$ cat src/rtl/inflate_bit_unpacker.sv
// Inflate bit unpacker: packs LSB-first words into a shift buffer for the decoder.
// Define INFLATE_BIT_UNPACKER_STAT_EN to add the stat_bits consumed-bit counter.
module inflate_bit_unpacker #(
  parameter int DATA_WIDTH = 32,
  parameter int BUF_WIDTH  = 64,
  parameter int PEEK_WIDTH = 32,
  parameter int CNT_WIDTH  = $clog2(BUF_WIDTH + 1),
  parameter int LEN_WIDTH  = $clog2(PEEK_WIDTH + 1)
) (
  input  logic                  clk,
  input  logic                  rst_n,
  input  logic                  flush,
  input  logic                  src_vld,
  input  logic [DATA_WIDTH-1:0] src_data,
  output logic                  src_rdy,
  input  logic                  cns_vld,
  input  logic [LEN_WIDTH-1:0]  cns_len,
  output logic                  cns_rdy,
  input  logic                  align_req,
  output logic [PEEK_WIDTH-1:0] peek_data,
  output logic [CNT_WIDTH-1:0]  bit_cnt,
  output logic                  cns_err
`ifdef INFLATE_BIT_UNPACKER_STAT_EN
  ,
  output logic [31:0]           stat_bits
`endif
);

  localparam logic [CNT_WIDTH-1:0] FILL_MAX =
    CNT_WIDTH'(BUF_WIDTH - DATA_WIDTH);
  localparam logic [CNT_WIDTH-1:0] DW_C = CNT_WIDTH'(DATA_WIDTH);
  localparam logic [LEN_WIDTH-1:0] PW_C = LEN_WIDTH'(PEEK_WIDTH);

  logic [BUF_WIDTH-1:0] buf_q, buf_d;
  logic [CNT_WIDTH-1:0] cnt_q, cnt_d;
  logic                 rdy_q, rdy_d;
  logic                 err_q, err_d;

  logic [CNT_WIDTH-1:0] len_c;
  logic [CNT_WIDTH-1:0] d;
  logic [CNT_WIDTH-1:0] base;
  logic [BUF_WIDTH-1:0] sh;
  logic [BUF_WIDTH-1:0] ins;
  logic                 len_ok;
  logic                 cns_acc;
  logic                 src_acc;

  assign len_c   = CNT_WIDTH'(cns_len);
  assign len_ok  = (cns_len <= PW_C);
  assign cns_rdy = (len_c <= cnt_q) & ~align_req & len_ok;
  assign cns_acc = cns_vld & cns_rdy;
  assign src_acc = src_vld & rdy_q;

  always_comb begin
    d = '0;
    unique case (1'b1)
      align_req: d = CNT_WIDTH'(cnt_q[2:0]);
      cns_acc:   d = len_c;
      default:   d = '0;
    endcase
  end

  // Shift out consumed bits first, then drop the new word right above the rest.
  always_comb begin
    base  = cnt_q - d;
    sh    = buf_q >> d;
    ins   = BUF_WIDTH'(src_data) << base;
    buf_d = src_acc ? (sh | ins) : sh;
    cnt_d = base + (src_acc ? DW_C : '0);
    rdy_d = (cnt_d <= FILL_MAX);
    err_d = err_q | (cns_vld & ~len_ok);
  end

  always_ff @(posedge clk or negedge rst_n) begin
    if (!rst_n) begin
      buf_q <= '0;
      cnt_q <= '0;
      rdy_q <= 1'b1;
      err_q <= 1'b0;
    end else if (flush) begin
      buf_q <= '0;
      cnt_q <= '0;
      rdy_q <= 1'b1;
      err_q <= 1'b0;
    end else begin
      buf_q <= buf_d;
      cnt_q <= cnt_d;
      rdy_q <= rdy_d;
      err_q <= err_d;
    end
  end

  assign peek_data = buf_q[PEEK_WIDTH-1:0];
  assign bit_cnt   = cnt_q;
  assign src_rdy   = rdy_q;
  assign cns_err   = err_q;

`ifdef INFLATE_BIT_UNPACKER_STAT_EN
  logic [31:0] stat_q, stat_d;
  logic [32:0] stat_sum;

  assign stat_sum = {1'b0, stat_q} + 33'(d);
  assign stat_d   = stat_sum[32] ? 32'hFFFF_FFFF : stat_sum[31:0];

  always_ff @(posedge clk or negedge rst_n) begin
    if (!rst_n) begin
      stat_q <= '0;
    end else if (flush) begin
      stat_q <= '0;
    end else begin
      stat_q <= stat_d;
    end
  end

  assign stat_bits = stat_q;
`endif

endmodule

$ cat config.mk
export PLATFORM = asap7
export DESIGN_NAME = inflate_bit_unpacker
export DESIGN_NICKNAME = d
export VERILOG_FILES = /design/src/rtl/inflate_bit_unpacker.sv
export SDC_FILE = /design/constraint.sdc
export NUM_CORES = 1
export LEC_CHECK = 0
export BUFFER_PORTS_ARGS = -buffer_cell BUFx3_ASAP7_75t_R
export CORE_ASPECT_RATIO = 2
export CORE_MARGIN = 1
export CORE_UTILIZATION = 35
export CORNER = TC
export DETAILED_ROUTE_END_ITERATION = 16
export SETUP_SLACK_MARGIN = 30.0
export SLEW_MARGIN = 40
export SYNTH_ARGS = -nofsm -noshare
export SYNTH_HDL_FRONTEND = slang
export SYNTH_SLANG_ARGS = --single-unit
$ cat constraint.sdc
# times in ps, capacitances in fF
create_clock -name clk -period 1310 [get_ports clk]
set_clock_uncertainty 5 [all_clocks]
set_input_delay 262 -clock clk [delete_from_list [all_inputs] [get_ports clk]]
set_output_delay 262 -clock clk [all_outputs]
set_load 5 [all_outputs]
# Word-level counts from Yosys, hierarchy flattened

Cells that the tools add are included.

$add $sub $neg: 2
$lt $le $gt $ge: 3
Shift-type cells: 2
Multiplexer cells: 7
Bitwise logic cells: 9

Operator list:

| cell                                                 | count |
|---|---|
| 2-to-1 mux 64 bit                                    | 2 |
| OR 64 bit                                            | 1 |
| left shift 32 x 7 -> 64 bit                          | 1 |
| >> shifter 64 x 7 -> 64 bit                          | 1 |
| case mux 6 bit (2 select lines)                      | 1 |
| adder 7 x 6 -> 7 bit                                 | 1 |
| <= comparator 6 x 7 -> 1 bit                         | 1 |
| <= comparator 7 x 6 -> 1 bit (second input constant) | 1 |
| 2-to-1 mux 7 bit                                     | 1 |
| subtractor 7 bit                                     | 1 |
| <= comparator 6 bit (second input constant)          | 1 |
| 2-to-1 mux 6 bit                                     | 1 |
| AND 1 bit                                            | 5 |
| 2-to-1 mux 1 bit                                     | 2 |
| inverter 1 bit                                       | 2 |
| OR 1 bit                                             | 1 |

Bits in registers: 73
Input bits: 44
Output and inout bits: 42

# Logic depth before layout (Yosys ltp)

Gate-level depths: netlist of the first run.

Depth in word-level cells: 10
Mapped depth: 21

# Worst setup path after synthesis of the first run

OpenSTA, ideal clock, no wires.

Kind: input to register
Start: input cns_len[0]
End: register buf_q[41]
Setup time: 22.5 ps
Arrival time: 895.0 ps
Required time: 1282.5 ps
Setup slack: 387.6 ps
Stages on the path: 20
Buffers on the path: 5
Path through: BUFx3 XOR2x2 AND3x1 AND2x2 BUFx2 OAI21x1 NAND2x1 INVx1 BUFx2 FAx1 INVx1 BUFx2 BUFx2 AOI211x1 OAI22x1 NAND3x1 OR3x1 OA211x2 AOI21x1 AO32x1

Word-level cells in the longest chain between the ends: 10
Elaborated cells on any way between the ends: 12
Classes of those cells: 1 x add/sub; 2 x order compare; 2 x shift; 3 x mux; 4 x bitwise

Ends and longest elaborated chain:

| what                              | RTL line | RTL |
|---|---|---|
| start: declaration                | 17       | `input logic [LEN_WIDTH-1:0] cns_len,` |
| <= comparator 6 x 7 -> 1 bit      | 50       | `assign cns_rdy = (len_c <= cnt_q) & ~align_req & len_ok;` |
| AND 1 bit (2 in series)           | 50       |  |
| AND 1 bit                         | 51       | `assign cns_acc = cns_vld & cns_rdy;` |
| case mux 6 bit (2 select lines) * | 56       | `unique case (1'b1)` |
| subtractor 7 bit                  | 65       | `base = cnt_q - d;` |
| left shift 32 x 7 -> 64 bit       | 67       | `ins = BUF_WIDTH'(src_data) << base;` |
| OR 64 bit                         | 68       | `buf_d = src_acc ? (sh \| ins) : sh;` |
| 2-to-1 mux 64 bit *               | 68       |  |
| 2-to-1 mux 64 bit *               | 80       | `end else if (flush) begin` |
| end signal: assignment            | 86       | `buf_q <= buf_d;` |
| end: declaration                  | 34       | `logic [BUF_WIDTH-1:0] buf_q, buf_d;` |

Mark *: on every way between the ends. The rest lies on a longest branch, timed or not.

# Worst setup path after layout of the first run

Start: input cns_len[3]
End: register buf_q[48]

Same word-level chain as after synthesis.

==> impl_metrics.json, run 1 <==
{
  "rows": 123,
  "cts_buffers": 9,
  "cts_setup_buffers": 0,
  "cpPeakStageDelay_ps": 83,
  "htree_levels": 3,
  "critical_path_buf_inv_count": 4,
  "dr.pass1.iters": 6,
  "netlist-cell-type-count": 45,
  "synth.cell_area_um2": 196,
  "path_clk_slew_ps": 12,
  "first_global_vias": 15800,
  "critical_path_class": "input port to flop",
  "vias": 18200,
  "die_y_um": 35.5,
  "cts_tree": "done",
  "synth-async-reset-ratio": 1.00,
  "crit_start": "cns_len[3]",
  "dp.cells": 1915,
  "grt_overflow": 0,
  "synth-simple-area-share": 0.189,
  "setup_viol": 0,
  "drive_gt1_frac": 0.427,
  "synth.largest_area_cell": "DFFASRHQNx1",
  "power_density_nw_per_um2": 4620,
  "wirelength_um": 7310,
  "cts.sinks": 73,
  "finalCritPeriodShare": 0.786,
  "port_buffers": 85,
  "synth_comb_area_leader": "compound AO/OA/AOI/OAI gates",
  "io_pins": 86,
  "seq_area_frac_synth": 0.141,
  "min_path_type": "flop to flop",
  "clockBufferDepth": 2,
  "synthAdderAreaFrac": 0.00104,
  "synth_xor_area_frac": 0.0109,
  "power_frac_seq": 0.127,
  "viasPerCell": 9.36,
  "core_area_um2": 554,
  "die-area_um2": 664,
  "switching_share": 0.500,
  "ant_nets": 0,
  "yosys_warnings": 1,
  "diodes": 0,
  "wl_per_cell_um": 3.76,
  "power.leakage_nw": 187,
  "fillCellCount": 2853,
  "die_x_um": 18.7,
  "drc": 0,
  "syn_inst": 1697,
  "end_kind": "flop",
  "syn_to_final_growth_pct": 6.75,
  "crit_fanout": 41,
  "hold_viol_final": 0,
  "cp.arrival_ps": 1061,
  "tns_ps": 0,
  "combPwrFrac": 0.783,
  "grt_pass1_wl_um": 10200,
  "min-delay-start": "cns_err",
  "holdBufCountCts": 0,
  "critPathRequiredTime_ps": 1341,
  "p_sw_mw": 0.483,
  "ff_latch_area_um2": 27.7,
  "fin_cells": 1946,
  "start_util": 0.353,
  "synth.top_cell.area_share": 0.141,
  "syn_avg_cell_area_um2": 0.115,
  "gr-usage-all-layers": 0.128,
  "clkPwrFrac": 0.089,
  "synth.area.top_cells": "DFFASRHQNx1 14%, AO21x1 12%, OA211x2 11%, BUFx2 7.4%, OA21x2 6.1%",
  "hpwl_um": 5840,
  "rsz0062_at_grt": "false",
  "root_buffer": "BUFx8",
  "critPathSlowestCell": "FAx1",
  "fin_crit_ps": 1030,
  "synth_seq_cells": 73,
  "status": "complete, no violations",
  "worstMarginPinSlew_ps": 187,
  "clk_latency_ps": 66,
  "slew_violations": 0,
  "p_int_mw": 0.483,
  "synth_compound_area_frac": 0.555,
  "multi_input_area_um2": 148,
  "fin_nets": 1741,
  "critPathLaunchType": "input port",
  "ir_drop_mv": 1.54,
  "max-cap-violations": 0,
  "crit_family": "simple AND/OR/NAND/NOR gates",
  "gp_congestion": 0.662,
  "cp_cell_sequence": "BUFx3 -> XOR2x1 -> AND4x2 -> AND2x2 -> OAI21x1 -> BUFx3 -> NAND2x1 -> INVx1 -> FAx1 -> INVx1 -> OR3x1 -> OA21x2 -> AND2x2 -> OA211x2 -> AOI21x1 -> AOI21x1 -> OA222x2 -> NOR3x1",
  "cts.repair.resized": 0,
  "drt_iter0_markers": 578,
  "clock.fmax_mhz": 971,
  "relSlewSlack": 0.416,
  "synthFlopType": "DFFASRHQNx1",
  "grt_max_degree": 74,
  "r2r_start": "bit_cnt[0]"
}
==> metal layers <==
layer | track usage | wire [um] | vias to the layer above
M1 | - | - | 6370
M2 | 0.197 | 1830 | 10000
M3 | 0.304 | 4090 | 1443
M4 | 0.0189 | 539 | 328
M5 | 0.0874 | 759 | 20
M6 | 0.000770 | 7 | 18
M7 | 0.0115 | 85 | -
==> final cells by class <==
cell class / instances / area share
timing repair buffer: 139 / 0.0785
inverter: 67 / 0.0141
tap: 246 / 0.0343
tie: 73 / 0.0153
clock buffer: 12 / 0.0159
clock inverter: 3 / 0.00126
multi-input combinational: 1333 / 0.708
sequential: 73 / 0.132
==> placed cells by master, fill, tap and decap left out, types with 32 or more instances in the layout <==
| master | count |
|---|---|
| OAI22x1 | 39 |
| BUFx3 | 110 |
| OA21x2 | 117 |
| TIEHIx1 | 73 |
| DFFASRHQNx1 | 73 |
| NAND2x1 | 42 |
| AOI211x1 | 33 |
| OA211x2 | 188 |
| NOR2x1 | 56 |
| AO221x1 | 57 |
| OA22x2 | 32 |
| OAI21x1 | 44 |
| AND2x2 | 123 |
| AOI21x1 | 35 |
| OR3x1 | 50 |
| AND3x1 | 54 |
| AO21x1 | 257 |
| OR2x2 | 43 |
| INVx1 | 66 |
==> worst register-to-register path, delay by kind of cell (launching register included) <==
kind	cells	stage delay, ps
flops	1	74
buf+inv	7	301
simple gates	4	168
fa+ha+maj	1	86
compound gates	8	307
==> cells by family (layout without fill, tap and decap cells) <==
group                      Yosys count  count (layout)
xor gates and xnor gates            13              13
and+or+nand+nor                    410             410
buffers and inverters              290             221
adders and majority gates            1               1
other                                1              73
AOI/OAI and AO/OA                  909             909
DFF                                 73              73
==> power groups by stage <==
stage	clock (mW)	combinational [mW]	sequential, mW
floorplan	0	0.634	0.103
global placement	0	0.723	0.124
detailed placement	0	0.728	0.125
CTS	0.0865	0.730	0.124
global route	0.0886	0.773	0.124
finish	0.0865	0.757	0.123
==> per-stage QoR <==
step,instance area (um^2),hold WS [ps],setup slack (ps),power (mW),utilization
3_5_place_dp,201,68.3,239,0.853,0.363
3_3_place_gp,199,68.3,168,0.848,0.358
5_1_grt,209,69.7,269,0.986,0.377
6_report,209,68.2,280,0.966,0.377
4_1_cts,205,68.5,308,0.940,0.369
2_1_floorplan,199,88.1,388,0.736,-
==> path summary, 6_finish.rpt <==
| path | to | slack, ps | cells past startpoint |
|---|---|---|---|
| max | buf_q[48] | 280 | 18 |
| min | cns_err | 68 | 2 |
| max reg2reg | buf_q[48] | 342 | 20 |
| min reg2reg | cns_err | 68 | 2 |
| max in group asynchronous | buf_q[20] | 937 | 3 |
| min in group asynchronous | bit_cnt[3] | 199 | 1 |
==> sequential cells by signal, summed over array words and instances (netlist names) <==
name	count
cns_err	1
buf_q	64
bit_cnt	7
src_rdy	1
==> Yosys cell counts, types with 2 or more instances <==
master and count:
OAI21x1 44, AOI221x1 5, DFFASRHQNx1 73, AO221x1 58
OA211x2 188, NOR3x1 2, OR4x1 19, XNOR2x2 7
OA222x2 2, OA31x2 7, OAI22x1 39, AOI211x1 33
BUFx2 198, AO211x2 31, BUFx6f 5, OR3x1 50
AO22x1 14, BUFx4f 3, NAND2x1 42, AO222x2 7
XOR2x1 3, AND2x2 123, INVx1 67, AOI22x1 10
AND3x1 54, NAND3x1 4, OR2x2 43, AO21x1 258
XOR2x2 3, AND4x1 13, AOI21x1 35, NOR2x1 56
AO31x2 4, OA21x2 117, OA22x2 32, AO32x1 24
BUFx3 16
(Power assumes the default switching activity.)
==> inputs of run 2 (changes only) <==
clock period = 1040 ps   (was 1310 ps; I/O delays follow)
==> run 2 against run 1 <==
Compared with the run above: first-iteration DRC count grew 9.0%; sequential power is 18% higher; clock-buffer cell count is 2 lower; utilization shrank 0.39 points; clock power increased by 18%; register-to-register slack got worse by 110 ps; critical path depth stayed put; via count rose by 1.3%.
==> impl_metrics.json, run 2 (synthesis gave the netlist of run 1 again) <==
{
  "port_buffers": 85,
  "hold_viol_final": 0,
  "place_area_um2": 201,
  "ir_drop_mv": 2.34,
  "fin_crit_ps": 862,
  "critPathLaunchType": "input port",
  "grt_pass1_wl_um": 10200,
  "dr.pass1.iters": 4,
  "fin_nets": 1738,
  "cts_setup_buffers": 0,
  "die_y_um": 35.5,
  "clkPwrFrac": 0.084,
  "use_m4": 0.0166,
  "path_clk_slew_ps": 12,
  "htree_levels": 3,
  "vias": 18400,
  "dp.cells": 1918,
  "clockBufferDepth": 2,
  "fin_area_um2": 207,
  "end_kind": "flop",
  "ant_nets": 0,
  "finalCritPeriodShare": 0.829,
  "start_util": 0.353,
  "tns_ps": 0,
  "max-cap-violations": 0,
  "slew_violations": 0,
  "gp_congestion": 0.744,
  "root_buffer": "BUFx8",
  "cts.sinks": 73,
  "place_ws_ps": 126,
  "holdBufCountCts": 0,
  "regMostFlops": "buf_q",
  "hpwl_um": 5860,
  "use_m2": 0.206,
  "clock.fmax_mhz": 1160,
  "wl_per_cell_um": 3.78,
  "cts_tree": "done",
  "min_path_type": "flop to flop",
  "rows": 123,
  "power_density_nw_per_um2": 5820,
  "rsz0062_at_grt": "false",
  "fin_ws_ps": 178,
  "cts.repair.resized": 0,
  "crit_fanout": 29,
  "grt_max_degree": 89,
  "relSlewSlack": 0.383,
  "cts_buffers": 9,
  "critical_path_class": "input port to flop",
  "timing.hold.ws_ps": 69.4,
  "busiest_layer": "M3",
  "drt_iter0_markers": 630,
  "status": "complete, no violations",
  "diodes": 0,
  "p_int_mw": 0.598,
  "critPathRequiredTime_ps": 1088,
  "grt_overflow": 0,
  "largest_reg_flops": 64,
  "power_frac_seq": 0.121,
  "cp.arrival_ps": 910,
  "crit_end": "buf_q[61]",
  "grt_use_m3": 0.304,
  "die-area_um2": 664,
  "final_util": 0.373,
  "viasPerCell": 9.50,
  "final_common_cell": "AO21x1",
  "first_global_vias": 15900,
  "drc": 0,
  "wirelength_um": 7340,
  "clk_latency_ps": 66,
  "core_area_um2": 554,
  "combPwrFrac": 0.795,
  "setup_viol": 0,
  "p_sw_mw": 0.605,
  "die_x_um": 18.7,
  "reg2reg_to": "buf_q[61]",
  "power.leakage_nw": 181,
  "switching_share": 0.503,
  "final_cell_mix": "257 x AO21x1, 188 x OA211x2, 123 x AND2x2, 117 x OA21x2, 115 x BUFx3",
  "fin_cells": 1942,
  "p_total_mw": 1.20,
  "io_pins": 86,
  "gr-usage-all-layers": 0.129,
  "reg2regPathDepth": 19,
  "worstMarginPinSlew_ps": 197,
  "crit_start": "cns_len[3]",
  "r2r_slack_ps": 235,
  "r2r_start": "bit_cnt[0]",
  "syn_to_final_growth_pct": 5.63,
  "drive_gt1_frac": 0.427
}
## run 2: power by group through the flow
stage,Sequential (mW),Combinational [mW],Clock [mW]
final,0.145,0.957,0.102
after global routing,0.148,0.978,0.105
after CTS,0.146,0.928,0.102
after detailed placement,0.147,0.926,0
after global placement,0.147,0.919,0
after floorplan,0.129,0.798,0
## run 2: layout make-up
class / count / area (um^2)
fill: 2824 / 347
multi-input combinational: 1333 / 148
sequential: 73 / 27.7
timing repair buffer: 136 / 14.5
tap: 246 / 7.17
tie: 73 / 3.19
clock buffer: 10 / 2.95
inverter: 67 / 2.95
clock inverter: 4 / 0.350
## run 2: per-layer routing
| layer | wire length [um] | share of wire |
|---|---|---|
| M7 | 52 | 0.0071 |
| M6 | 7 | 0.00095 |
| M5 | 768 | 0.10 |
| M4 | 546 | 0.074 |
| M3 | 4110 | 0.56 |
| M2 | 1860 | 0.25 |
## run 2: worst min path at each step
| stage | from | to | slack (ps) | depth (start not counted) |
|---|---|---|---|---|
| final | cns_err | cns_err | 69 | 2 |
| after global routing | cns_err | cns_err | 73 | 2 |
| after CTS | cns_err | cns_err | 71 | 2 |
| after detailed placement | cns_err | cns_err | 71 | 2 |
| after global placement | cns_err | cns_err | 69 | 2 |
| after floorplan | cns_err | cns_err | 88 | 2 |
## run 2: worst max-delay path, cell delays in order
cell and delay, ps:
BUFx3 28, OR5x2 64, AOI21x1 28, AND3x1 33, OAI21x1 48, NAND2x1 40
INVx1 22, FAx1 52, INVx1 23, OR3x1 38, OA21x2 30, BUFx3 40
AND2x2 64, AO21x1 43, OA21x2 30, AO222x2 44, OA211x2 34, OR3x1 29
==> inputs of run 3 (changes only) <==
ABC_AREA = 1   (was default)
clock period = 870 ps   (was 1040 ps; I/O delays follow)
==> run 3 against run 2 <==
Compared with the run above: sequential share of layout area shrank 0.10 points; setup slack got worse by 36 ps; non-clock buffer count down 4; total power grew 36%; sequential cell count unchanged; global-route usage decreased by 2.0 points; critical path type unchanged; largest cell class unchanged.
==> impl_metrics.json, run 3 <==
{
  "yosys.cell_count.top_type": "AOI21x1",
  "cpPeakStageDelay_ps": 90,
  "htree_levels": 3,
  "switching_share": 0.618,
  "synth_xor_area_frac": 0.00838,
  "hold_end": "cns_err",
  "fin_area_um2": 208,
  "end_kind": "flop",
  "syn_inst": 1724,
  "drc": 0,
  "wl_per_cell_um": 2.89,
  "critPathLaunchType": "input port",
  "syn_to_final_growth_pct": 7.85,
  "worstMarginPinSlew_ps": 177,
  "synthFlopType": "DFFASRHQNx1",
  "reg2regPathDepth": 18,
  "gp_congestion": 0.623,
  "rsz0062_at_grt": "false",
  "p_total_mw": 1.64,
  "port_buffers": 85,
  "max-cap-violations": 0,
  "m4_length_um": 283,
  "seq_area_frac_synth": 0.143,
  "die-area_um2": 656,
  "critical_path_buf_inv_count": 5,
  "synthAdderAreaFrac": 0.00174,
  "synth-simple-area-share": 0.260,
  "path_clk_slew_ps": 18,
  "power.leakage_nw": 180,
  "crit_fanout": 15,
  "clk_latency_ps": 60,
  "dr.pass1.iters": 3,
  "critical_path_class": "input port to flop",
  "cts.sinks": 73,
  "die_x_um": 18.6,
  "clockBufferDepth": 2,
  "fin_ws_ps": 143,
  "synth.top_cell.area_share": 0.241,
  "synth-async-reset-ratio": 1.00,
  "yosys_warnings": 1,
  "gr-usage-all-layers": 0.109,
  "syn_avg_cell_area_um2": 0.112,
  "crit_family": "compound AO/OA/AOI/OAI gates",
  "cp_cell_sequence": "BUFx3 -> INVx1 -> NAND2x1 -> NAND3x1 -> NOR2x1 -> NAND2x1 -> AOI21x1 -> NAND2x2 -> OAI21x1 -> INVx3 -> FAx1 -> INVx2 -> BUFx3 -> AOI21x1 -> OAI21x1 -> AOI21x1 -> OAI21x1 -> AOI21x1 -> OAI21x1 -> AOI21x1",
  "start_util": 0.354,
  "combPwrFrac": 0.841,
  "hpwl_um": 4980,
  "die_y_um": 35.2,
  "synth.cell_area_um2": 193,
  "drive_gt1_frac": 0.130,
  "min-delay-start": "cns_err",
  "holdBufCountCts": 0,
  "r2r_start": "bit_cnt[0]",
  "netlist-cell-type-count": 35,
  "synth.area.top_cells": "AOI21x1 24%, OAI21x1 19%, DFFASRHQNx1 14%, NOR2x1 8.6%, NAND2x1 7.9%",
  "cts.repair.resized": 0,
  "fin_cells": 2018,
  "io_pins": 86,
  "power_density_nw_per_um2": 7870,
  "min_path_type": "flop to flop",
  "grt_overflow": 0,
  "tns_ps": 0,
  "critPathSlowestCell": "FAx1",
  "final_common_cell": "AOI21x1",
  "root_buffer": "BUFx8",
  "drt_iter0_markers": 221,
  "dp.cells": 1996,
  "p_int_mw": 0.625,
  "viasPerCell": 7.59,
  "place_area_um2": 204,
  "status": "complete, no violations",
  "reg2reg_to": "buf_q[54]",
  "p_sw_mw": 1.01,
  "cts_buffers": 9,
  "hold_path_depth": 2,
  "wl_m3_um": 3520,
  "fin_crit_ps": 727,
  "grt_pass1_wl_um": 8630,
  "finalCritPeriodShare": 0.836,
  "ant_nets": 0,
  "clkPwrFrac": 0.051,
  "regMostFlops": "buf_q",
  "rows": 122,
  "vias": 15300,
  "grt_max_degree": 70,
  "setup_viol": 0,
  "cp_common_cell": "AOI21x1",
  "final_cell_mix": "399 x AOI21x1, 311 x OAI21x1, 190 x NOR2x1, 175 x NAND2x1, 111 x AO21x1",
  "cp.arrival_ps": 760,
  "wl_m2_um": 1560,
  "core_area_um2": 546,
  "r2r_slack_ps": 180,
  "fin_nets": 1814,
  "synthTopCellsByCount": "399 x AOI21x1, 311 x OAI21x1, 190 x NOR2x1, 175 x NAND2x1, 127 x BUFx2",
  "synth_compound_area_frac": 0.495,
  "wirelength_um": 5830,
  "first_global_vias": 14600,
  "power_frac_seq": 0.108,
  "largest_reg_flops": 64,
  "hold_viol_final": 0,
  "cts_tree": "done",
  "cts_setup_buffers": 0,
  "clock.fmax_mhz": 1370,
  "critPathRequiredTime_ps": 902,
  "synth_seq_cells": 73,
  "ir_drop_mv": 3.68,
  "place_ws_ps": 73.7,
  "diodes": 0,
  "slew_violations": 0,
  "synth_comb_area_leader": "compound AO/OA/AOI/OAI gates",
  "synth.largest_area_cell": "AOI21x1",
  "relSlewSlack": 0.448
}
[run 3: final cells by class]
type                    instances  area, um^2
fillers                      2856         338
multi-input cells            1390         148
flip-flops and latches         73        27.7
repair buffers                132        16.1
well taps                     244        7.12
inverters                      90        4.24
tie cells                      73        3.19
clock buffers                  10        1.65
clock inverters                 6       0.525
[run 3: tightest hold or removal path, cell delays in order (launching register included)]
cell and delay [ps]:
DFFASRHQNx1 53, INVx1 10, OA21x2 24
[run 3: kinds of logic (layout without fill, tap and decap cells)]
| group | after synthesis | in the layout |
|---|---|---|
| DFF | 73 | 73 |
| and+or+nand+nor | 527 | 527 |
| other | 1 | 73 |
| adders and majority gates | 2 | 2 |
| AOI/OAI and AO/OA | 851 | 851 |
| buffers and inverters | 260 | 238 |
| xor gates and xnor gates | 10 | 10 |
[run 3: per-layer routing]
| layer | part of all wire | vias up | global-route usage |
|---|---|---|---|
| M1 | - | 5925 | - |
| M2 | 0.27 | 8592 | 0.173 |
| M3 | 0.60 | 660 | 0.271 |
| M4 | 0.049 | 144 | 0.0169 |
| M5 | 0.079 | 0 | 0.0619 |
| M6 | 0 | 0 | 0 |
| M7 | 0 | - | 0 |
[run 3: stage by stage]
step	hold slack, ps	util
after floorplan	89.5	-
after global placement	67.3	0.369
after detailed placement	67.4	0.373
after CTS	67.1	0.377
after global routing	70.2	0.382
final	67.2	0.382
[run 3: worst max-delay path by stage]
stage	start	end	slack, ps	depth (start not counted)
after floorplan	cns_len[5]	buf_q[14]	48	23
after global placement	cns_len[5]	buf_q[31]	80	20
after detailed placement	cns_len[2]	buf_q[61]	74	20
after CTS	cns_len[5]	buf_q[61]	145	20
after global routing	cns_len[2]	buf_q[61]	126	20
final	cns_len[5]	buf_q[54]	143	20
[run 3: power groups by stage]
stage                     clock network [mW]  registers, mW  logic, mW
after global placement                     0          0.178       1.36
after global routing                  0.0887          0.178       1.43
after detailed placement                   0          0.179       1.37
after CTS                             0.0856          0.176       1.37
final                                 0.0842          0.176       1.38
after floorplan                            0          0.168       1.18
